This run uses the IHP SG13G2 PDK with a modified .lib file. The gates' delay, capacitance and power values were changed, so the results differ from those of the original IHP SG13G2. The other PDK files (.lef, .gds, wire RC) are unchanged.

<file path="src/rtl/pipe_stall_ctrl_pkg.sv">
// Shared types and constants for the pipeline hazard/stall sequencer.
// Stall and flush bit positions are named so the pattern constants read as stage lists.
package pipe_stall_ctrl_pkg;

  localparam int unsigned STALL_W     = 5;
  localparam int unsigned STALL_PC    = 0;
  localparam int unsigned STALL_IFID  = 1;
  localparam int unsigned STALL_IDEX  = 2;
  localparam int unsigned STALL_EXMEM = 3;
  localparam int unsigned STALL_MEMWB = 4;

  localparam int unsigned FLUSH_W    = 2;
  localparam int unsigned FLUSH_IFID = 0;
  localparam int unsigned FLUSH_IDEX = 1;

  // Wide enough for the largest legal MEM_TIMEOUT (65535).
  localparam int unsigned WAIT_W = 16;

  typedef logic [4:0]         reg_addr_t;
  typedef logic [STALL_W-1:0] stall_t;
  typedef logic [FLUSH_W-1:0] flush_t;

  typedef enum logic [1:0] {
    ST_RUN      = 2'd0,
    ST_MEM_WAIT = 2'd1,
    ST_ERR      = 2'd2
  } state_e;

  localparam stall_t STALL_NONE     = '0;
  localparam stall_t STALL_LOAD_USE = stall_t'((1 << STALL_PC) | (1 << STALL_IFID) | (1 << STALL_IDEX));
  localparam stall_t STALL_MEM      = STALL_LOAD_USE | stall_t'(1 << STALL_EXMEM);
  localparam stall_t STALL_ALL      = STALL_MEM | stall_t'(1 << STALL_MEMWB);

  localparam flush_t FLUSH_NONE   = '0;
  localparam flush_t FLUSH_ALL    = flush_t'((1 << FLUSH_IFID) | (1 << FLUSH_IDEX));
  localparam flush_t FLUSH_BUBBLE = flush_t'(1 << FLUSH_IDEX);

  function automatic logic reads_reg(logic en, reg_addr_t rs, reg_addr_t rd);
    return en && (rs == rd);
  endfunction

endpackage

</file>
<file path="src/rtl/pipe_stall_ctrl_if.sv">
// Hazard inputs from ID/EX/MEM and stall/flush controls back to the pipeline.
// The pipeline side is the master; the stall sequencer is the slave.
interface pipe_stall_ctrl_if;
  import pipe_stall_ctrl_pkg::*;

  reg_addr_t id_rs1_i;
  reg_addr_t id_rs2_i;
  logic      id_read1_e_i;
  logic      id_read2_e_i;
  logic      ex_memread_i;
  reg_addr_t ex_rd_i;
  logic      ex_branch_taken_i;
  logic      mem_req_i;
  logic      mem_ready_i;
  stall_t    stall_o;
  flush_t    flush_o;

  modport master (
    output id_rs1_i, id_rs2_i, id_read1_e_i, id_read2_e_i,
    output ex_memread_i, ex_rd_i, ex_branch_taken_i,
    output mem_req_i, mem_ready_i,
    input  stall_o, flush_o
  );

  modport slave (
    input  id_rs1_i, id_rs2_i, id_read1_e_i, id_read2_e_i,
    input  ex_memread_i, ex_rd_i, ex_branch_taken_i,
    input  mem_req_i, mem_ready_i,
    output stall_o, flush_o
  );
endinterface

</file>
<file path="src/rtl/pipe_stall_ctrl_sat_counter.sv">
// Saturating up-counter with synchronous reset; holds at all-ones instead of wrapping.
module pipe_stall_ctrl_sat_counter #(
  parameter int unsigned W = 32
) (
  input  logic         clk_i,
  input  logic         rst_i,
  input  logic         inc_i,
  output logic [W-1:0] cnt_o
);

  logic [W-1:0] cnt_q;

  always_ff @(posedge clk_i) begin
    if (rst_i) begin
      cnt_q <= '0;
    end else if (inc_i && (cnt_q != '1)) begin
      cnt_q <= cnt_q + W'(1);
    end
  end

  assign cnt_o = cnt_q;

endmodule

</file>
<file path="src/rtl/pipe_stall_ctrl.sv">
// Hazard and stall sequencer for a 5-stage RV32I pipeline.
// state       | meaning
// ST_RUN      | normal issue; branch flush and load-use bubble resolved here
// ST_MEM_WAIT | data memory busy; IF..EX held, bubbles drain into WB
// ST_ERR      | memory timeout; whole pipe frozen until reset
module pipe_stall_ctrl
  import pipe_stall_ctrl_pkg::*;
#(
  parameter int unsigned MEM_TIMEOUT = 16,
  parameter int unsigned CNT_W       = 32
) (
  input  logic                clk_i,
  input  logic                rst_i,
  pipe_stall_ctrl_if.slave    hz,
  output logic                mem_err_o,
  output logic [CNT_W-1:0]    stall_cnt_o,
  output logic [CNT_W-1:0]    flush_cnt_o
);

  localparam logic [WAIT_W-1:0] WAIT_LAST = WAIT_W'(MEM_TIMEOUT - 1);

  state_e            state_q, state_d;
  logic [WAIT_W-1:0] wait_q, wait_d;
  logic              mem_wait, load_use;
  stall_t            run_stall, stall_d;
  flush_t            run_flush, flush_d;
  logic              run_flush_evt, flush_evt;
  logic              mem_err_d;

  assign mem_wait = hz.mem_req_i && !hz.mem_ready_i;
  assign load_use = hz.ex_memread_i && (hz.ex_rd_i != '0) &&
                    (reads_reg(hz.id_read1_e_i, hz.id_rs1_i, hz.ex_rd_i) ||
                     reads_reg(hz.id_read2_e_i, hz.id_rs2_i, hz.ex_rd_i));

  // Controls when memory is not blocking: a taken branch squashes ID, so it beats load-use.
  always_comb begin
    run_stall     = STALL_NONE;
    run_flush     = FLUSH_NONE;
    run_flush_evt = 1'b0;
    if (hz.ex_branch_taken_i) begin
      run_flush     = FLUSH_ALL;
      run_flush_evt = 1'b1;
    end else if (load_use) begin
      run_stall = STALL_LOAD_USE;
      run_flush = FLUSH_BUBBLE;
    end
  end

  always_comb begin
    state_d   = state_q;
    wait_d    = wait_q;
    stall_d   = STALL_NONE;
    flush_d   = FLUSH_NONE;
    flush_evt = 1'b0;
    mem_err_d = 1'b0;
    if (rst_i) begin
      flush_d = FLUSH_ALL;
    end else begin
      unique case (state_q)
        ST_RUN: begin
          if (mem_wait) begin
            stall_d = STALL_MEM;
            state_d = ST_MEM_WAIT;
            wait_d  = WAIT_W'(1);
          end else begin
            stall_d   = run_stall;
            flush_d   = run_flush;
            flush_evt = run_flush_evt;
          end
        end
        ST_MEM_WAIT: begin
          if (hz.mem_ready_i) begin
            stall_d   = run_stall;
            flush_d   = run_flush;
            flush_evt = run_flush_evt;
            state_d   = ST_RUN;
          end else begin
            stall_d = STALL_MEM;
            if (wait_q == WAIT_LAST) begin
              state_d = ST_ERR;
            end else begin
              wait_d = wait_q + WAIT_W'(1);
            end
          end
        end
        ST_ERR: begin
          stall_d   = STALL_ALL;
          mem_err_d = 1'b1;
        end
        default: begin
          state_d = ST_RUN;
        end
      endcase
    end
  end

  always_ff @(posedge clk_i) begin
    if (rst_i) begin
      state_q <= ST_RUN;
      wait_q  <= '0;
    end else begin
      state_q <= state_d;
      wait_q  <= wait_d;
    end
  end

  assign hz.stall_o = stall_d;
  assign hz.flush_o = flush_d;
  assign mem_err_o  = mem_err_d;

  pipe_stall_ctrl_sat_counter #(.W(CNT_W)) u_stall_cnt (
    .clk_i (clk_i),
    .rst_i (rst_i),
    .inc_i (stall_d[STALL_PC]),
    .cnt_o (stall_cnt_o)
  );

  pipe_stall_ctrl_sat_counter #(.W(CNT_W)) u_flush_cnt (
    .clk_i (clk_i),
    .rst_i (rst_i),
    .inc_i (flush_evt),
    .cnt_o (flush_cnt_o)
  );

endmodule

</file>
<file path="src/flat_wrapper.sv">
// flat-port wrapper written by rule: the top's interface ports become plain ports
module pipe_stall_ctrl_flat import pipe_stall_ctrl_pkg::*;
#(
  parameter int unsigned MEM_TIMEOUT = 16,
  parameter int unsigned CNT_W       = 32
)
  (clk_i, rst_i, mem_err_o, stall_cnt_o, flush_cnt_o, hz_id_rs1_i, hz_id_rs2_i, hz_id_read1_e_i, hz_id_read2_e_i, hz_ex_memread_i, hz_ex_rd_i, hz_ex_branch_taken_i, hz_mem_req_i, hz_mem_ready_i, hz_stall_o, hz_flush_o);
  pipe_stall_ctrl_if hz_i ();
  input  logic clk_i;
  input  logic rst_i;
  output logic mem_err_o;
  output logic [CNT_W-1:0] stall_cnt_o;
  output logic [CNT_W-1:0] flush_cnt_o;
  input wire logic [$bits(hz_i.id_rs1_i)-1:0] hz_id_rs1_i;
  input wire logic [$bits(hz_i.id_rs2_i)-1:0] hz_id_rs2_i;
  input wire logic [$bits(hz_i.id_read1_e_i)-1:0] hz_id_read1_e_i;
  input wire logic [$bits(hz_i.id_read2_e_i)-1:0] hz_id_read2_e_i;
  input wire logic [$bits(hz_i.ex_memread_i)-1:0] hz_ex_memread_i;
  input wire logic [$bits(hz_i.ex_rd_i)-1:0] hz_ex_rd_i;
  input wire logic [$bits(hz_i.ex_branch_taken_i)-1:0] hz_ex_branch_taken_i;
  input wire logic [$bits(hz_i.mem_req_i)-1:0] hz_mem_req_i;
  input wire logic [$bits(hz_i.mem_ready_i)-1:0] hz_mem_ready_i;
  output wire logic [$bits(hz_i.stall_o)-1:0] hz_stall_o;
  output wire logic [$bits(hz_i.flush_o)-1:0] hz_flush_o;
  assign hz_i.id_rs1_i = hz_id_rs1_i;
  assign hz_i.id_rs2_i = hz_id_rs2_i;
  assign hz_i.id_read1_e_i = hz_id_read1_e_i;
  assign hz_i.id_read2_e_i = hz_id_read2_e_i;
  assign hz_i.ex_memread_i = hz_ex_memread_i;
  assign hz_i.ex_rd_i = hz_ex_rd_i;
  assign hz_i.ex_branch_taken_i = hz_ex_branch_taken_i;
  assign hz_i.mem_req_i = hz_mem_req_i;
  assign hz_i.mem_ready_i = hz_mem_ready_i;
  assign hz_stall_o = hz_i.stall_o;
  assign hz_flush_o = hz_i.flush_o;
  pipe_stall_ctrl #(.MEM_TIMEOUT(MEM_TIMEOUT), .CNT_W(CNT_W)) u_core (.clk_i(clk_i), .rst_i(rst_i), .hz(hz_i), .mem_err_o(mem_err_o), .stall_cnt_o(stall_cnt_o), .flush_cnt_o(flush_cnt_o));
endmodule
</file>
<file path="config.mk">
export PLATFORM = ihp-sg13g2
export DESIGN_NAME = pipe_stall_ctrl_flat
export DESIGN_NICKNAME = d
export VERILOG_FILES = /design/src/rtl/pipe_stall_ctrl_pkg.sv /design/src/rtl/pipe_stall_ctrl_if.sv /design/src/rtl/pipe_stall_ctrl_sat_counter.sv /design/src/rtl/pipe_stall_ctrl.sv /design/src/flat_wrapper.sv
export SDC_FILE = /design/constraint.sdc
export NUM_CORES = 1
export LEC_CHECK = 0
export BUFFER_PORTS_ARGS = -buffer_cell sg13g2_buf_2
export CAP_MARGIN = 20
export CORE_ASPECT_RATIO = 0.7
export CORE_MARGIN = 25
export CORE_UTILIZATION = 35
export DETAILED_ROUTE_END_ITERATION = 8
export LIB_FILES = /design/modified/sg13g2_stdcell_typ_1p20V_25C.lib
export PLACE_DENSITY = 0.65
export SYNTH_ARGS = -nofsm -noshare
export SYNTH_HDL_FRONTEND = slang
export SYNTH_SLANG_ARGS = --single-unit
</file>
<file path="constraint.sdc">
create_clock -name clk_i -period 2 [get_ports clk_i]
set_clock_uncertainty 0.2 [all_clocks]
set_input_delay 0.4 -clock clk_i [delete_from_list [all_inputs] [get_ports clk_i]]
set_output_delay 0.4 -clock clk_i [all_outputs]
set_load 0.01 [all_outputs]
</file>
<file path="ihp-sg13g2_excerpts/config.mk">
# From ihp-sg13g2/config.mk (excerpt)
# The design's config.mk overrides what is set with ?=.
export DONT_USE_CELLS += \
sg13g2_lgcp_1 \
sg13g2_sighold \
sg13g2_slgcp_1 \
sg13g2_dfrbp_2
export IO_PLACER_V ?= Metal2
export IO_PLACER_H ?= Metal3
export CORE_MARGIN ?= 17.5
export PLACE_DENSITY ?= 0.65
export MIN_ROUTING_LAYER    ?= Metal2
export MAX_ROUTING_LAYER    ?= Metal5
</file>
<file path="ihp-sg13g2_excerpts/tech.lef">
# From ihp-sg13g2/lef/sg13g2_tech.lef (excerpt)
LAYER Metal2
  TYPE ROUTING ;
  DIRECTION VERTICAL ;
  PITCH 0.48 ;
  WIDTH 0.20 ;
END Metal2
LAYER Metal3
  TYPE ROUTING ;
  DIRECTION HORIZONTAL ;
  PITCH 0.42 ;
  WIDTH 0.20 ;
END Metal3
LAYER Metal4
  TYPE ROUTING ;
  DIRECTION VERTICAL ;
  PITCH 0.48 ;
  WIDTH 0.20 ;
END Metal4
LAYER Metal5
  TYPE ROUTING ;
  DIRECTION HORIZONTAL ;
  PITCH 0.42 ;
  WIDTH 0.20 ;
END Metal5
# From ihp-sg13g2/lef/sg13g2_stdcell.lef (excerpt)
SITE CoreSite
  CLASS CORE ;
  SIZE 0.48 BY 3.78 ;
END CoreSite
</file>
<file path="ihp-sg13g2_excerpts/setRC.tcl">
# From ihp-sg13g2/setRC.tcl (excerpt)
# Resistance in kohm and capacitance in pF, per um of wire. Final timing uses extracted values instead.
set_layer_rc -layer Metal2 -resistance 2.53519E-03 -capacitance 1.69121E-04
set_layer_rc -layer Metal3 -resistance 1.54329E-03 -capacitance 1.82832E-04
set_layer_rc -layer Metal4 -resistance 6.31424E-04 -capacitance 1.66454E-04
set_layer_rc -layer Metal5 -resistance 6.84051E-04 -capacitance 8.57431E-05
set_wire_rc -signal -resistance 2.07259E-03 -capacitance 1.73072E-04
set_wire_rc -clock -resistance 2.48603E-03 -capacitance 1.44812E-04
</file>
<file path="ihp-sg13g2_excerpts/modified/cells.lib">
/* modified .lib: these are not the original PDK's values */
/* An excerpt, not the whole library; the values are the modified ones that the flow read. It holds,
   for a selection of cell families, the type with the most total area after synthesis (run 1). It
   also covers part of the worst setup path after layout (run 1). Delay tables are given for some
   arcs of that path, cut to the rows and columns near its slews and loads. Where several tables fit
   an arc's edges, the slowest sets its delay; tables that set no delay on this path are left out.
   Further tables are examples, with their first few index points only. Everything else is left out.
   */
/* /design/modified/sg13g2_stdcell_typ_1p20V_25C.lib (modified) */
library (sg13g2_stdcell_typ_1p20V_25C) {
  delay_model : table_lookup;
  capacitive_load_unit (1,pf);
  leakage_power_unit : "1pW";
  time_unit : "1ns";
  voltage_unit : "1V";
  nom_voltage : 1.2;
  power_lut_template (POWER_7x7ds1) {
    variable_1 : input_transition_time;
    variable_2 : total_output_net_capacitance;
  }
  lu_table_template (TIMING_DELAY_7x7ds1) {
    variable_1 : input_net_transition;
    variable_2 : total_output_net_capacitance;
  }
  power_lut_template (passive_POWER_7x1ds1) {
    variable_1 : input_transition_time;
  }
  cell (sg13g2_a21o_1) {
    area : 12.7008;
    pin (X) {
      direction : "output";
      function : "((A1*A2)+B1)";
      timing () {
        related_pin : "B1";
        timing_sense : positive_unate;
        timing_type : combinational;
        when : "(A1 * !A2)";
        cell_rise (TIMING_DELAY_7x7ds1) {
          index_1 ("0.0186, 0.0966");
          index_2 ("0.0234, 0.039, 0.0648");
          values ( \
            "0.0870029, 0.118591, 0.170844", \
            "0.113002, 0.144689, 0.196843" \
          );
        }
      }
    }
    pin (A1) {
      direction : "input";
      capacitance : 0.00301651;
      rise_capacitance : 0.00300808;
      fall_capacitance : 0.00302496;
    }
    pin (A2) {
      direction : "input";
      capacitance : 0.00311615;
      rise_capacitance : 0.00316504;
      fall_capacitance : 0.00306724;
    }
    pin (B1) {
      direction : "input";
      capacitance : 0.00292111;
      rise_capacitance : 0.00299252;
      fall_capacitance : 0.00284971;
    }
  }
  cell (sg13g2_a21oi_1) {
    area : 9.072;
    cell_leakage_power : 62.9624;
    pin (Y) {
      direction : "output";
      function : "!((A1*A2)+B1)";
      timing () {
        related_pin : "A2";
        timing_sense : negative_unate;
        timing_type : combinational;
        cell_fall (TIMING_DELAY_7x7ds1) {
          index_1 ("0.174, 0.3294");
          index_2 ("0.001, 0.0234, 0.039");
          values ( \
            "0.0667628, 0.151784, 0.200795", \
            "0.0859838, 0.190718, 0.245422" \
          );
        }
      }
    }
    pin (A1) {
      direction : "input";
      capacitance : 0.00334545;
      rise_capacitance : 0.00331437;
      fall_capacitance : 0.00337653;
    }
    pin (A2) {
      direction : "input";
      capacitance : 0.00338493;
      rise_capacitance : 0.00343636;
      fall_capacitance : 0.00333351;
    }
    pin (B1) {
      direction : "input";
      capacitance : 0.0031949;
      rise_capacitance : 0.00327317;
      fall_capacitance : 0.00311665;
    }
  }
  cell (sg13g2_a22oi_1) {
    area : 10.8486;
    pin (Y) {
      direction : "output";
      function : "!((A1*A2)+(B1*B2))";
      timing () {
        related_pin : "B2";
        timing_sense : negative_unate;
        timing_type : combinational;
        when : "(A1 * !A2)";
        cell_rise (TIMING_DELAY_7x7ds1) {
          index_1 ("0.0186, 0.0966");
          index_2 ("0.001, 0.0234");
          values ( \
            "0.0356801, 0.132343", \
            "0.0560044, 0.158157" \
          );
        }
      }
    }
    pin (A1) {
      direction : "input";
      capacitance : 0.00344501;
      rise_capacitance : 0.00341943;
      fall_capacitance : 0.00347058;
    }
    pin (A2) {
      direction : "input";
      capacitance : 0.00343622;
      rise_capacitance : 0.00349324;
      fall_capacitance : 0.00337921;
    }
    pin (B1) {
      direction : "input";
      capacitance : 0.00337204;
      rise_capacitance : 0.00352431;
      fall_capacitance : 0.00321978;
    }
    pin (B2) {
      direction : "input";
      capacitance : 0.00334708;
      rise_capacitance : 0.00341746;
      fall_capacitance : 0.00327672;
    }
  }
  cell (sg13g2_and4_1) {
    area : 14.5152;
    cell_leakage_power : 138.237;
    pin (X) {
      direction : "output";
      function : "(A*B*C*D)";
      timing () {
        related_pin : "A";
        timing_sense : positive_unate;
        timing_type : combinational;
        cell_rise (TIMING_DELAY_7x7ds1) {
          index_1 ("0.0186, 0.0966, 0.174");
          index_2 ("0.001, 0.0234, 0.039");
          values ( \
            "0.0694076, 0.119956, 0.147753", \
            "0.0877546, 0.138722, 0.166469", \
            "0.102739, 0.154266, 0.182198" \
          );
        }
      }
    }
    pin (A) {
      direction : "input";
      capacitance : 0.00177733;
      rise_capacitance : 0.0017673;
      fall_capacitance : 0.00178736;
    }
    pin (B) {
      direction : "input";
      capacitance : 0.00187184;
      rise_capacitance : 0.0018977;
      fall_capacitance : 0.00184598;
    }
    pin (C) {
      direction : "input";
      capacitance : 0.00186839;
      rise_capacitance : 0.00190123;
      fall_capacitance : 0.00183556;
    }
    pin (D) {
      direction : "input";
      capacitance : 0.00187436;
      rise_capacitance : 0.00191428;
      fall_capacitance : 0.00183444;
    }
  }
  cell (sg13g2_buf_1) {
    area : 7.2576;
    cell_leakage_power : 132.38;
    pin (X) {
      direction : "output";
      function : "A";
    }
    pin (A) {
      direction : "input";
      capacitance : 0.00205968;
      rise_capacitance : 0.00208638;
      fall_capacitance : 0.00203299;
    }
  }
  cell (sg13g2_buf_2) {
    area : 9.072;
    pin (X) {
      direction : "output";
      function : "A";
      timing () {
        related_pin : "A";
        timing_sense : positive_unate;
        timing_type : combinational;
        cell_fall (TIMING_DELAY_7x7ds1) {
          index_1 ("0.0186, 0.0966");
          index_2 ("0.001, 0.0468");
          values ( \
            "0.0360181, 0.0723151", \
            "0.0574239, 0.0944879" \
          );
        }
      }
    }
    pin (A) {
      direction : "input";
      capacitance : 0.00238353;
      rise_capacitance : 0.00242333;
      fall_capacitance : 0.00234372;
    }
  }
  cell (sg13g2_dfrbpq_1) {
    area : 48.9888;
    cell_leakage_power : 418.623;
    pin (Q) {
      direction : "output";
      function : "IQ";
      timing () {
        related_pin : "CLK";
        timing_sense : non_unate;
        timing_type : rising_edge;
        cell_rise (TIMING_DELAY_7x7ds1) {
          index_1 ("0.0186, 0.0966");
          index_2 ("0.001, 0.0234");
          values ( \
            "0.0937872, 0.132934", \
            "0.11633, 0.155821" \
          );
        }
      }
    }
    pin (CLK) {
      direction : "input";
      capacitance : 0.00218805;
      rise_capacitance : 0.00234579;
      fall_capacitance : 0.00200402;
      internal_power () {
        rise_power (passive_POWER_7x1ds1) {
          index_1 ("0.0186, 0.0966, 0.174");
          values ( \
            "0.0141399, 0.0136454, 0.0136792" \
          );
        }
      }
    }
    pin (D) {
      direction : "input";
      capacitance : 0.0011215;
      rise_capacitance : 0.00111353;
      fall_capacitance : 0.00112948;
    }
    pin (RESET_B) {
      direction : "input";
      capacitance : 0.00401846;
      rise_capacitance : 0.00402631;
      fall_capacitance : 0.00401192;
    }
    ff (IQ,IQN) {
      clear : "RESET_B'";
      clocked_on : "CLK";
      next_state : "D";
    }
  }
  cell (sg13g2_inv_1) {
    area : 5.4432;
    cell_leakage_power : 34.6518;
    pin (Y) {
      direction : "output";
      function : "!(A)";
      timing () {
        related_pin : "A";
        timing_sense : negative_unate;
        timing_type : combinational;
        cell_fall (TIMING_DELAY_7x7ds1) {
          index_1 ("0.0186, 0.0966");
          index_2 ("0.0234, 0.039, 0.0648");
          values ( \
            "0.0562756, 0.0831542, 0.12755", \
            "0.091923, 0.121276, 0.166655" \
          );
        }
      }
    }
    pin (A) {
      direction : "input";
      capacitance : 0.00289612;
      rise_capacitance : 0.00294839;
      fall_capacitance : 0.00284387;
    }
  }
  cell (sg13g2_mux2_1) {
    area : 18.144;
    cell_leakage_power : 204.461;
    pin (X) {
      direction : "output";
      function : "(!S*A0)+(S*A1)";
      timing () {
        related_pin : "A0";
        timing_sense : positive_unate;
        timing_type : combinational;
        cell_rise (TIMING_DELAY_7x7ds1) {
          index_1 ("0.0186, 0.0966, 0.174");
          index_2 ("0.001, 0.0234");
          values ( \
            "0.043547, 0.0824729", \
            "0.0631221, 0.102231", \
            "0.0764428, 0.116044" \
          );
        }
      }
    }
    pin (A0) {
      direction : "input";
      capacitance : 0.00280836;
      rise_capacitance : 0.00285124;
      fall_capacitance : 0.00276546;
    }
    pin (A1) {
      direction : "input";
      capacitance : 0.00291346;
      rise_capacitance : 0.00295617;
      fall_capacitance : 0.00287074;
    }
    pin (S) {
      direction : "input";
      capacitance : 0.00510081;
      rise_capacitance : 0.00514756;
      fall_capacitance : 0.00505407;
    }
  }
  cell (sg13g2_nand4_1) {
    area : 10.8864;
    cell_leakage_power : 72.3417;
    pin (Y) {
      direction : "output";
      function : "!(A*B*C*D)";
      timing () {
        related_pin : "A";
        timing_sense : negative_unate;
        timing_type : combinational;
        cell_rise (TIMING_DELAY_7x7ds1) {
          index_1 ("0.0186, 0.0966");
          index_2 ("0.001, 0.0234");
          values ( \
            "0.0141723, 0.0471912", \
            "0.0273132, 0.069679" \
          );
        }
      }
    }
    pin (A) {
      direction : "input";
      capacitance : 0.00315813;
      rise_capacitance : 0.00319272;
      fall_capacitance : 0.00312354;
    }
    pin (B) {
      direction : "input";
      capacitance : 0.00331137;
      rise_capacitance : 0.00341768;
      fall_capacitance : 0.00320506;
    }
    pin (C) {
      direction : "input";
      capacitance : 0.00333198;
      rise_capacitance : 0.00345226;
      fall_capacitance : 0.00321169;
    }
    pin (D) {
      direction : "input";
      capacitance : 0.00329927;
      rise_capacitance : 0.0034334;
      fall_capacitance : 0.00316516;
    }
  }
  cell (sg13g2_nor2_1) {
    area : 7.2576;
    cell_leakage_power : 56.388;
    pin (Y) {
      direction : "output";
      function : "!(A+B)";
      internal_power () {
        related_pin : "B";
        rise_power (POWER_7x7ds1) {
          index_1 ("0.0186, 0.0966");
          index_2 ("0.001, 0.0234, 0.039");
          values ( \
            "0.00251203, 0.00298187, 0.00298469", \
            "0.00241821, 0.00269703, 0.00273697" \
          );
        }
      }
    }
    pin (A) {
      direction : "input";
      capacitance : 0.00246295;
      rise_capacitance : 0.00243987;
      fall_capacitance : 0.00248604;
    }
    pin (B) {
      direction : "input";
      capacitance : 0.00236444;
      rise_capacitance : 0.00242414;
      fall_capacitance : 0.00230473;
    }
  }
  cell (sg13g2_nor4_1) {
    area : 10.8864;
    pin (Y) {
      direction : "output";
      function : "!(A+B+C+D)";
      timing () {
        related_pin : "A";
        timing_sense : negative_unate;
        timing_type : combinational;
        cell_rise (TIMING_DELAY_7x7ds1) {
          index_1 ("0.0186, 0.0966");
          index_2 ("0.001, 0.0234");
          values ( \
            "0.0996482, 0.329038", \
            "0.121398, 0.351459" \
          );
        }
      }
    }
    pin (A) {
      direction : "input";
      capacitance : 0.00241927;
      rise_capacitance : 0.00239144;
      fall_capacitance : 0.00244708;
    }
    pin (B) {
      direction : "input";
      capacitance : 0.00243243;
      rise_capacitance : 0.00242503;
      fall_capacitance : 0.00243982;
    }
    pin (C) {
      direction : "input";
      capacitance : 0.00240759;
      rise_capacitance : 0.0024188;
      fall_capacitance : 0.00239637;
    }
    pin (D) {
      direction : "input";
      capacitance : 0.0022944;
      rise_capacitance : 0.00236881;
      fall_capacitance : 0.00221999;
    }
  }
  cell (sg13g2_o21ai_1) {
    area : 9.072;
    cell_leakage_power : 70.9184;
    pin (Y) {
      direction : "output";
      function : "!((A1+A2)*B1)";
      timing () {
        related_pin : "A1";
        timing_sense : negative_unate;
        timing_type : combinational;
        cell_rise (TIMING_DELAY_7x7ds1) {
          index_1 ("0.0186, 0.0966, 0.174");
          index_2 ("0.001, 0.0234, 0.039");
          values ( \
            "0.0568153, 0.190083, 0.281336", \
            "0.0810461, 0.217627, 0.309121", \
            "0.0968014, 0.2412, 0.333029" \
          );
        }
      }
    }
    pin (A1) {
      direction : "input";
      capacitance : 0.00377614;
      rise_capacitance : 0.00387988;
      fall_capacitance : 0.00367239;
    }
    pin (A2) {
      direction : "input";
      capacitance : 0.00374147;
      rise_capacitance : 0.00395084;
      fall_capacitance : 0.0035321;
    }
    pin (B1) {
      direction : "input";
      capacitance : 0.00359479;
      rise_capacitance : 0.00369557;
      fall_capacitance : 0.003494;
    }
  }
  cell (sg13g2_or3_1) {
    area : 12.7008;
    cell_leakage_power : 136.554;
    pin (X) {
      direction : "output";
      function : "(A+B+C)";
      timing () {
        related_pin : "A";
        timing_sense : positive_unate;
        timing_type : combinational;
        cell_rise (TIMING_DELAY_7x7ds1) {
          index_1 ("0.0186, 0.0966");
          index_2 ("0.001, 0.0234");
          values ( \
            "0.045835, 0.0938599", \
            "0.0748638, 0.123169" \
          );
        }
      }
    }
    pin (A) {
      direction : "input";
      capacitance : 0.0022051;
      rise_capacitance : 0.00221409;
      fall_capacitance : 0.00219611;
    }
    pin (B) {
      direction : "input";
      capacitance : 0.00214849;
      rise_capacitance : 0.00217972;
      fall_capacitance : 0.00211725;
    }
    pin (C) {
      direction : "input";
      capacitance : 0.00204262;
      rise_capacitance : 0.00212448;
      fall_capacitance : 0.00196076;
    }
  }
  cell (sg13g2_tiehi) {
    area : 7.2576;
    cell_leakage_power : 60.3887;
    pin (L_HI) {
      direction : "output";
      function : "1";
    }
  }
  cell (sg13g2_xnor2_1) {
    area : 14.5152;
    cell_leakage_power : 185.029;
    pin (Y) {
      direction : "output";
      function : "!(A^B)";
      timing () {
        related_pin : "A";
        timing_sense : non_unate;
        timing_type : combinational;
        cell_rise (TIMING_DELAY_7x7ds1) {
          index_1 ("0.0186, 0.0966, 0.174");
          index_2 ("0.001, 0.0234");
          values ( \
            "0.0331816, 0.113713", \
            "0.0499821, 0.133336", \
            "0.0604188, 0.150284" \
          );
        }
      }
      internal_power () {
        related_pin : "B";
        rise_power (POWER_7x7ds1) {
          index_1 ("0.0186, 0.0966, 0.174");
          index_2 ("0.001, 0.0234");
          values ( \
            "0.00644327, 0.0064165", \
            "0.00617015, 0.00629785", \
            "0.00617467, 0.00630914" \
          );
        }
      }
    }
    pin (A) {
      direction : "input";
      capacitance : 0.00500339;
      rise_capacitance : 0.00503293;
      fall_capacitance : 0.00497385;
    }
    pin (B) {
      direction : "input";
      capacitance : 0.0045286;
      rise_capacitance : 0.00454755;
      fall_capacitance : 0.00450964;
    }
  }
}
</file>
The following results are with the modified .lib, not the original.
# Word level (Yosys, flattened, before mapping)
# Cells that the tools add are included.
# totals
output_inout_bits,72
input_bits,23
regBits,82
# classes
eq_ne,11
n_mux,27
n_reduce_logical,14
bitwise,1
addsub,3
# ops
cell,n
"32-bit by 1-bit adder with 32-bit output, second input constant",2
"32-bit != test, second input constant",2
16-bit two-way mux,3
16-bit case mux with 2 select lines,1
5-bit two-way mux,4
"16-bit by 1-bit adder with 16-bit output, second input constant",1
"16-bit by 4-bit == test with 1-bit output, second input constant",1
2-bit two-way mux,8
5-bit case mux with 3 select lines,1
5-bit == test,2
1-bit logical AND,7
1-bit two-way mux,6
2-bit case mux with 3 select lines,1
5-bit nonzero test,1
"2-bit != test, second input constant",2
2-bit case mux with 2 select lines,1
4-bit AND reduction,1
3-bit two-way mux,1
"3-bit by 2-bit != test with 1-bit output, second input constant",1
3-bit AND reduction,1
"2-bit by 1-bit == test with 1-bit output, second input constant",1
"2-bit == test, second input constant",1
2-bit zero test,1
"2-bit by 1-bit != test with 1-bit output, second input constant",1
5 further kinds,5

# Depth between registers and ports, before layout
# Gate-level depths: netlist (run 1).
# depth
depth_word,10
mapped_depth,11
depth_no_buf,7

# Hierarchy
# Synthesis (run 1) repeated with hierarchy kept, for this count alone.
# hier_totals
cells_unflattened,549
hier_area_um2,8580.3
# modules_own_cells
mod,area_per_inst_um2,instances,cells_each
pipe_stall_ctrl_sat_counter,3135.3,2,196
pipe_stall_ctrl,2309.7,1,157

# Worst setup path before layout (run 1)
# Ideal clock, no wire load.
# synth_timing
path_kind,in2out
from,input port hz_ex_rd_i[3]
to,output port hz_stall_o[0]
cell_stages,8
path_slack_ns,0.478
t_arrival_ns,0.922
required_ns,1.400
cell_sequence,xor2_1 -> nor4_1 -> a22oi_1 -> a21o_1 -> buf_1 -> inv_1 -> buf_2 -> buf_1
# synth_between
elab_chain_len,9
# synth_rtl
item,line,source
from (decl),flat_wrapper.sv:19,input wire logic [$bits(hz_i.ex_rd_i)-1:0] hz_ex_rd_i;
5-bit == test,pipe_stall_ctrl_pkg.sv:39,return en && (rs == rd);
1-bit logical AND,pipe_stall_ctrl_pkg.sv:39,
1-bit logical OR,pipe_stall_ctrl.sv:32,"(reads_reg(hz.id_read1_e_i, hz.id_rs1_i, hz.ex_rd_i) ||"
1-bit logical AND (*),pipe_stall_ctrl.sv:31,assign load_use = hz.ex_memread_i && (hz.ex_rd_i != '0) &&
3-bit two-way mux (*),pipe_stall_ctrl.sv:43,end else if (load_use) begin
5-bit two-way mux (*),pipe_stall_ctrl.sv:40,if (hz.ex_branch_taken_i) begin
"5-bit two-way mux, on equally long branches","pipe_stall_ctrl.sv:72, pipe_stall_ctrl.sv:61",
5-bit case mux with 3 select lines (*),pipe_stall_ctrl.sv:59,unique case (state_q)
5-bit two-way mux (*),pipe_stall_ctrl.sv:56,if (rst_i) begin
to (decl),flat_wrapper.sv:23,output wire logic [$bits(hz_i.stall_o)-1:0] hz_stall_o;
# Mark *: on every way between the ends. The rest lies on a longest branch, timed or not.

# Worst setup path in the final report (run 1)
# Ends and elaborated chain as after synthesis.

# Cells and area after synthesis (run 1), for the excerpt's cell types
# synth_cell_usage
lib_cell,n,total_area_um2
dfrbpq_1,82,4017.1
nor2_1,79,573.4
xnor2_1,38,551.6
mux2_1,15,272.2
nand4_1,23,250.4
buf_1,33,239.5
a21oi_1,24,217.7
inv_1,34,185.1
and4_1,9,130.6
nor4_1,12,130.6
o21ai_1,13,117.9
or3_1,9,114.3
buf_2,7,63.5
a21o_1,4,50.8
a22oi_1,3,32.5
tiehi,1,7.3
other types (19),167,1758.2
total,553,8712.6

# Slew, load and delay along the final worst setup path (run 1)
# Extracted parasitics: loads include the wires, and delays are computed at the effective capacitance, not at the whole load.
# layout_launch
path_kind,in2out
port_arrival_ns,0.4000
# layout_path_arcs
lib_cell,pins,edge_in_out,wire_delay_in_ns,in_slew_ns,fanout,output_load_pF,arc_delay_ns,out_arrival_ns
buf_2,A -> X,fall -> fall,0.0002,0.0003,3,0.0202,0.0460,0.4462
nor4_1,A -> Y,fall -> rise,0.0003,0.0249,1,0.0203,0.2986,0.7451
a21oi_1,A2 -> Y,rise -> fall,0.0006,0.3290,2,0.0081,0.1189,0.8646
a22oi_1,B2 -> Y,fall -> rise,0.0001,0.0735,1,0.0080,0.0814,0.9460
a21o_1,B1 -> X,rise -> rise,0.0001,0.0748,7,0.0303,0.1194,1.0656
inv_1,A -> Y,rise -> fall,0.0004,0.0960,8,0.0308,0.1055,1.1716
buf_2,A -> X,fall -> fall,0.0003,0.0842,1,0.0155,0.0656,1.2374
# layout_path_end
t_arrival_ns,1.2376
required_ns,1.4000
path_slack_ns,0.1624

The following results are with the modified .lib, not the original.
==> impl_metrics.tcl, run 1 <==
set metrics [dict create \
    r2r_cells 9 \
    grt.total_usage_pct 5.64 \
    wl_metal4_um 442 \
    tap_cells 0 \
    grt_pass1_vias 4351 \
    die_height_um 182 \
    fp-row-count 34 \
    crit_path_end_kind "output port" \
    r2r_start "u_core.state_q[0]" \
    grtUsagemetal4_pct 0.0697 \
    die_area_um2 43400 \
    area_delta_synth_final_pct 25.8 \
    path_class "in2out" \
    mostFrequentLayoutCells "buf_2 (108), dfrbpq_1 (82), tiehi (82), nor2_1 (79), nor3_1 (48)" \
    rrSetupSlack_ns 0.70 \
    cp_data_required_time_ns 1.40 \
    setup.worst_path.end "hz_stall_o[0]" \
    violations "hold timing, fanout limit" \
    grt_pass1_wl_mm 28.9 \
    regToRegEndpoint "u_core.u_stall_cnt.cnt_o[7]" \
    synth_cell_types 35 \
    synth_ff_type "dfrbpq_1" \
    n_antenna_cell 0 \
    cp_max_fo 8 \
    rsz0062_at_grt "false" \
    use_metal3_pct 8.33 \
    final_layout_size_suffix_gt1_share_pct 18.0 \
    setup_tns_ns 0 \
    pre_cts_ws_ns 0.166 \
    avgSynthCellArea_um2 15.8 \
    ctsResizeCount 0 \
    clock_latency_ns 0.16 \
    post-route-period-util_pct 91.9 \
    die_w_um 239 \
    dr.pass1.iters 7 \
    grt-busiest-layer "Metal2" \
    cts_max_path_buffers 2 \
    relSlewSlack_pct 86.9 \
    via_per_inst 5.67 \
    max-cap-violations 0 \
    netlist_area_um2 8710 \
    numClockSinks 82 \
    finish.utilization_pct 45.4 \
    max_freq_mhz 544 \
    status "complete, but fails checks" \
    hpwl_mm 14.6 \
    antenna_found_initial 0 \
    grt_max_degree 17 \
    whs_ns -0.00411 \
    p_leak_uw 0.895 \
    clock-root-buffer "buf_8" \
    numCtsBuffers 17 \
    power.density_nw_per_um2 485 \
    ioPinCount 95 \
    wl_metal2_mm 10.6 \
    finalCriticalPeriod_ns 1.84 \
    final_antenna_net_count 0 \
    setup_viol 0 \
    use_metal2_pct 14.9 \
    wire_per_inst_um 24.6 \
    final_common_cell "buf_2" \
    timing.final.hold_violations 2 \
    worstSetupStartpointType "primary input" \
    wl_metal3_mm 7.42 \
    initialDrtViolationCount 206 \
    io_buffers 94 \
    worstPathArrival_ns 1.24 \
    core_region_area_um2 24100 \
    start_util_pct 36.1 \
    ys_warn_count 1 \
    worstMarginPinSlew_ns 0.329 \
    startpoint "hz_ex_rd_i[3]" \
    finalPower_uw 5310 \
    syn_inst 553 \
    gp_congestion 0.497 \
    synth-seq-cells 82 \
    grt-ovfl-total 0 \
    ys_seq_area_share_pct 46.1 \
    via_count 4250 \
    slew_viol_final 0 \
    clkTransAtPathRegs_ns 0.01 \
    fin_ws_ns 0.162 \
    vdd_drop_max_uv 8200 \
    drc 0 \
    htree_levels 4 \
    fin_nets 761 \
    cts_tree "built" \
    wl_mm 18.4 \
    drv_fanout 1 \
    hp-class "reg2reg" \
]
[registers in the layout, summed over array words and instances (netlist names)]
| name | count |
|---|---|
| u_core.state_q | 2 |
| u_core.u_stall_cnt.cnt_o | 32 |
| u_core.u_flush_cnt.cnt_o | 32 |
| u_core.wait_q | 16 |
[worst min-delay path by stage]
stage / slack (ns) / cells after the start / endpoint / start
final: -0.004 / 2 / u_core.wait_q[1] / u_core.wait_q[1]
after global routing: 0.01 / 2 / u_core.wait_q[15] / u_core.wait_q[15]
after CTS: 0.0001 / 2 / u_core.wait_q[8] / u_core.wait_q[8]
after detailed placement: -0.008 / 2 / u_core.u_stall_cnt.cnt_o[20] / u_core.u_stall_cnt.cnt_o[20]
after global placement: -0.01 / 2 / u_core.u_flush_cnt.cnt_o[3] / u_core.u_flush_cnt.cnt_o[3]
after floorplan: -0.02 / 2 / u_core.wait_q[15] / u_core.wait_q[15]
[synthesized netlist by cell type (8+ instances only)]
cell | count | area (µm²)
a21oi_1 | 24 | 218
and2_1 | 8 | 72.6
and4_1 | 9 | 131
buf_1 | 33 | 240
dfrbpq_1 | 82 | 4020
inv_1 | 34 | 185
mux2_1 | 15 | 272
nand2_1 | 24 | 174
nand3_1 | 22 | 200
nand4_1 | 23 | 250
nor2_1 | 79 | 573
nor2b_1 | 13 | 118
nor3_1 | 48 | 435
nor4_1 | 12 | 131
o21ai_1 | 13 | 118
or3_1 | 9 | 114
xnor2_1 | 38 | 552
xor2_1 | 13 | 189
[stage by stage]
| step | cells | cell area [µm²] |
|---|---|---|
| 2_1_floorplan | 634 | 9300 |
| 3_3_place_gp | 709 | 9920 |
| 3_5_place_dp | 709 | 9920 |
| 4_1_cts | 750 | 11000 |
| 5_1_grt | 750 | 11000 |
| 6_report | 750 | 11000 |
[report_power, final]
group	switching, µW	total [µW]	internal [µW]
clock network	504	2310	1810
registers	5.38	2870	2870
logic	75.1	125	49.6
[routing by layer]
metal | part of all wire, % | up-vias
Metal5 | 0.016 | -
Metal4 | 2.4 | 2
Metal1 | - | 2234
Metal2 | 57 | 1929
Metal3 | 40 | 85
[layout make-up]
class,instances,area (µm²)
repair buffers,130,1200
multi-input cells,391,4080
tie cells,82,595
clock buffers,31,876
fillers,1466,13200
inverters,34,185
flip-flops and latches,82,4020
[cells by family after synthesis]
group                     after synthesis  synth area share [%]
DFF                                    82                  46.1
and+or+nand+nor                       280                  30.2
muxes                                  15                  3.12
xor gates and xnor gates               51                  8.50
AOI/OAI and AO/OA                      45                  4.98
other                                   1                0.0833
buffers and inverters                  79                  7.00
[critical path, stage by stage]
cell,delay (ns)
buf_2,0.05
nor4_1,0.30
a21oi_1,0.12
a22oi_1,0.08
a21o_1,0.12
inv_1,0.11
buf_2,0.07
[what timing repair did]
action                                 in CTS  in global routing
setup buffers                               0                  0
endpoints found under the hold margin      10                  0
hold buffers                               10                  0
Power figures use the tool's default switching activity.
==> run 2: changes to the inputs <==
Settings changed: CORE_UTILIZATION 35 to 40, CTS_BUF_LIST set to sg13g2_buf_2, PLACE_DENSITY 0.65 to 0.71.
The following results are with the modified .lib, not the original.
==> impl_metrics.tcl, run 2 (synthesized netlist as in run 1, its figures left out) <==
set metrics [dict create \
    dr.pass1.iters 4 \
    slowest_stage "a21o_1" \
    gp_congestion 0.488 \
    crit_chain "buf_2 -> xor2_1 -> nor4_1 -> a22oi_1 -> a21o_1 -> inv_1 -> buf_2" \
    grt-ovfl-total 0 \
    seq_area_um2 4020 \
    htree_levels 4 \
    tap_cells 0 \
    fin_nets 760 \
    core_region_area_um2 21300 \
    io_buffers 94 \
    crit_path_frequent_cell "buf_2" \
    relSlewSlack_pct 89.5 \
    worstPathArrival_ns 1.05 \
    grt_pass1_wl_mm 27.2 \
    mostFrequentLayoutCells "buf_2 (125), dfrbpq_1 (82), tiehi (82), nor2_1 (79), nor3_1 (48)" \
    clkTransAtPathRegs_ns 0.03 \
    multi_input_area_um2 4080 \
    ctsResizeCount 0 \
    startpoint "hz_ex_rd_i[3]" \
    cts_setup_buffers 0 \
    crit_path_end_kind "output port" \
    max-cap-violations 0 \
    cp_data_required_time_ns 1.40 \
    fp-row-count 32 \
    final_layout_size_suffix_gt1_share_pct 18.0 \
    path_class "in2out" \
    violations "hold timing, fanout limit" \
    max_freq_mhz 607 \
    die_height_um 173 \
    cp_max_fo 8 \
    final_common_cell "buf_2" \
    whs_ns -0.00256 \
    swShare_pct 11.1 \
    setup_tns_ns 0 \
    area_delta_synth_final_pct 18.4 \
    timing.final.hold_violations 1 \
    fin_area_um2 10300 \
    drv_fanout 1 \
    switching_power_uw 413 \
    critPathBufInv 3 \
    crit_family "compound AO/OA/AOI/OAI gates" \
    hpwl_mm 13.6 \
    n_antenna_cell 0 \
    hold_start "u_core.wait_q[1]" \
    via_count 4126 \
    finalCriticalPeriod_ns 1.65 \
    clock-root-buffer "buf_2" \
    rsz0062_at_grt "false" \
    drc 0 \
    clock_latency_ns 0.18 \
    die_area_um2 39300 \
    combPwrFrac_pct 3.3 \
    hp-class "reg2reg" \
    placed_area_um2 9940 \
    wl_mm 17.0 \
    worstSetupStartpointType "primary input" \
    p_leak_uw 0.726 \
    pwr-share-seq_pct 76.6 \
    grt_pass1_vias 4146 \
    status "complete, but fails checks" \
    die_w_um 226 \
    post-route-period-util_pct 82.3 \
    numCtsBuffers 17 \
    numClockSinks 82 \
    cts_tree "built" \
    antenna_found_initial 0 \
    fillers 1283 \
    cts_max_path_buffers 2 \
    ioPinCount 95 \
    r2r_start "u_core.state_q[0]" \
    worstMarginPinSlew_ns 0.264 \
    via_per_inst 5.51 \
    clkPwrFrac_pct 20.1 \
    initialDrtViolationCount 242 \
    final_antenna_net_count 0 \
    setup_viol 0 \
    hold_buffers 6 \
    power.density_nw_per_um2 361 \
    wire_per_inst_um 22.7 \
    vdd_drop_max_uv 3820 \
    p_int_uw 3310 \
    slowest_delay_ns 0.16 \
    start_util_pct 41.0 \
    grt.total_usage_pct 5.87 \
    slew_viol_final 0 \
    grt_max_degree 17 \
]
-- run 2: cell types whose count changed in the layout (fill, tap and decap cells not counted), sizes merged --
cell / before / now
buf: 151 / 154
dlygate4sd3: 10 / 6
-- run 2: final cells by class --
cell class,count,area share [%]
inverter,34,1.79
clock buffer,31,2.73
multi-input combinational,391,39.5
timing repair buffer,129,11.3
tie,82,5.77
sequential,82,38.9
-- run 2: power by group through the flow --
stage	sequential, µW	clock [µW]	combinational, µW
detailed placement	2880	0	119
CTS	2850	775	120
finish	2850	748	121
global placement	2880	0	115
floorplan	2880	0	76.0
global route	2850	843	139
-- run 2: path summary, 6_finish.rpt --
kind / endpoint / slack [ns] / depth (start not counted)
max reg2reg: u_core.u_stall_cnt.cnt_o[1] / 0.75 / 9
max: hz_stall_o[2] / 0.35 / 7
min: u_core.wait_q[1] / -0.003 / 2
min reg2reg: u_core.wait_q[1] / -0.003 / 2
-- run 2: layer usage --
metal	wire, µm	global-route usage, %
Metal2	9680	15.6
Metal3	6730	8.30
Metal4	607	0.408
Metal5	0	0
-- run 2: worst register-to-register path, stage by stage, from the launching register on --
cell and delay (ns):
dfrbpq_1 0.14, or2_1 0.11, a21o_2 0.12, a22oi_1 0.06, a21o_1 0.13, buf_1 0.10, buf_1 0.09, buf_1 0.10
o21ai_1 0.07, a21oi_1 0.06
-- run 2: through the flow --
stage / total power [µW] / utilization (%) / setup slack, ns / cells
global placement: 3000 / 46.8 / 0.398 / 712
detailed placement: 3000 / 46.8 / 0.362 / 712
CTS: 3750 / 48.6 / 0.357 / 749
floorplan: 2960 / - / 0.478 / 634
finish: 3720 / 48.6 / 0.354 / 749
global route: 3830 / 48.6 / 0.256 / 749
==> run 3: changes to the inputs <==
Settings changed: PLACE_DENSITY 0.71 to 0.73.
Clock period 2 ns to 1.45 ns, I/O delays scaled along.
The following results are with the modified .lib, not the original.
==> impl_metrics.tcl, run 3 (synthesized netlist as in run 1, its figures left out) <==
set metrics [dict create \
    crit_chain "buf_2 -> xor2_1 -> nor4_1 -> a22oi_1 -> buf_4 -> a21o_1 -> inv_1 -> buf_2" \
    path_class "in2out" \
    slowest_delay_ns 0.16 \
    vdd_drop_max_uv 5850 \
    r2r_cells 6 \
    grt_max_degree 17 \
    crit_family "buffers and inverters" \
    regToRegEndpoint "u_core.u_flush_cnt.cnt_o[30]" \
    die_w_um 226 \
    mostFrequentLayoutCells "buf_2 (127), dfrbpq_1 (82), tiehi (82), nor2_1 (79), nor3_1 (48)" \
    slew_viol_final 0 \
    post-route-period-util_pct 96.3 \
    final_common_cell "buf_2" \
    max_freq_mhz 716 \
    crit_cells 8 \
    finish.utilization_pct 48.8 \
    worstMarginPinSlew_ns 0.269 \
    power.density_nw_per_um2 496 \
    antenna_found_initial 0 \
    r2r_start "u_core.u_flush_cnt.cnt_o[1]" \
    min_path_cells 2 \
    crit_path_end_kind "output port" \
    rrSetupSlack_ns 0.25 \
    die_height_um 173 \
    final_layout_size_suffix_gt1_share_pct 18.3 \
    cts_max_path_buffers 2 \
    dr.pass1.iters 4 \
    numCtsBuffers 17 \
    finalPower_uw 5140 \
    drc 0 \
    violations "hold timing, fanout limit" \
    worstPathArrival_ns 0.91 \
    fp-row-count 32 \
    setup_viol 0 \
    io_buffers 94 \
    initialDrtViolationCount 206 \
    clkTransAtPathRegs_ns 0.04 \
    tap_cells 0 \
    via_per_inst 5.49 \
    cp_data_required_time_ns 0.96 \
    finalCriticalPeriod_ns 1.40 \
    wl_mm 17.1 \
    gp_congestion 0.573 \
    hold_path_end "u_core.wait_q[15]" \
    worstSetupStartpointType "primary input" \
    cp_max_fo 4 \
    start_util_pct 41.0 \
    die_area_um2 39300 \
    grt_pass1_vias 4187 \
    numClockSinks 82 \
    hpwl_mm 13.6 \
    whs_ns -0.00253 \
    cts_tree "built" \
    hold_start "u_core.wait_q[15]" \
    grt.total_usage_pct 5.94 \
    clock_latency_ns 0.18 \
    final_antenna_net_count 0 \
    relSlewSlack_pct 89.3 \
    setup_tns_ns 0 \
    hp-class "reg2reg" \
    drv_fanout 1 \
    fin_nets 765 \
    timing.final.hold_violations 1 \
    clock-root-buffer "buf_2" \
    status "complete, but fails checks" \
    wire_per_inst_um 22.7 \
    p_leak_uw 0.719 \
    htree_levels 4 \
    core_region_area_um2 21300 \
    max-cap-violations 0 \
    critPathBufInv 4 \
    n_antenna_cell 0 \
    via_count 4141 \
    ioPinCount 95 \
    fillers 1286 \
    grt_pass1_wl_mm 27.5 \
    grt-ovfl-total 0 \
    slowest_stage "nor4_1" \
    area_delta_synth_final_pct 19.1 \
    crit_path_frequent_cell "buf_2" \
]
==> run 3: cell types whose count changed in the layout (fill, tap and decap cells not counted), sizes merged <==
cell	delta
buf	+4
dlygate4sd3	+1
==> run 3: per-stage QoR <==
stage | setup slack [ns] | area [µm²] | cells | hold slack, ns
final | 0.0535 | 10400 | 754 | -0.00253
after detailed placement | 0.0443 | 9960 | 715 | -0.0172
after floorplan | 0.148 | 9300 | 634 | -0.0202
after global placement | 0.0668 | 9960 | 715 | -0.0169
after global routing | -0.00282 | 10400 | 754 | 0.00987
after CTS | 0.0746 | 10400 | 753 | 0.000712
==> run 3: layout make-up <==
class                      instances  area [µm²]  share of cell area [%]
tie                               82         595                    5.74
inverter                          34         185                    1.78
clock buffer                      31         281                    2.71
multi-input combinational        391        4080                    39.3
timing repair buffer             134        1220                    11.7
sequential                        82        4020                    38.7
==> run 3: how the worst max path moves through the flow <==
stage	start	endpoint	slack, ns
2_1_floorplan	hz_ex_rd_i[3]	hz_stall_o[0]	0.15
3_3_place_gp	hz_ex_rd_i[3]	u_core.u_stall_cnt.cnt_o[7]	0.07
3_5_place_dp	hz_ex_rd_i[2]	u_core.u_stall_cnt.cnt_o[30]	0.04
4_1_cts	hz_ex_rd_i[2]	hz_stall_o[1]	0.07
5_1_grt	hz_ex_rd_i[1]	hz_stall_o[1]	-0.003
6_report	hz_ex_rd_i[1]	hz_stall_o[1]	0.05
==> run 3: tightest hold or removal path, stage by stage, from the launching register on <==
cell	delay [ns]
dfrbpq_1	0.11
xor2_1	0.05
nor2_1	0.02
==> run 3: timing repair <==
| item | 4_1_cts | 5_1_grt |
|---|---|---|
| endpoints found under the hold margin | 7 | 0 |
| setup endpoints to repair | 0 | 3 |
| setup buffers | 0 | 1 |
| gates resized for setup | 0 | 0 |
| hold buffers | 7 | 0 |
==> run 3: layer usage <==
layer	part of all wire [%]	vias to the layer above	routed length [µm]	global-route usage (%)
Metal5	0	-	0	0
Metal4	2.3	0	392	0.0331
Metal3	43	82	7340	9.02
Metal2	55	1825	9420	15.4
Metal1	-	2234	-	-
==> run 3: power by group <==
part | internal [µW] | switching [µW] | total (µW)
clock | 566 | 463 | 1030
sequential | 3930 | 8.35 | 3940
combinational | 74.4 | 102 | 176
total | 4570 | 573 | 5140
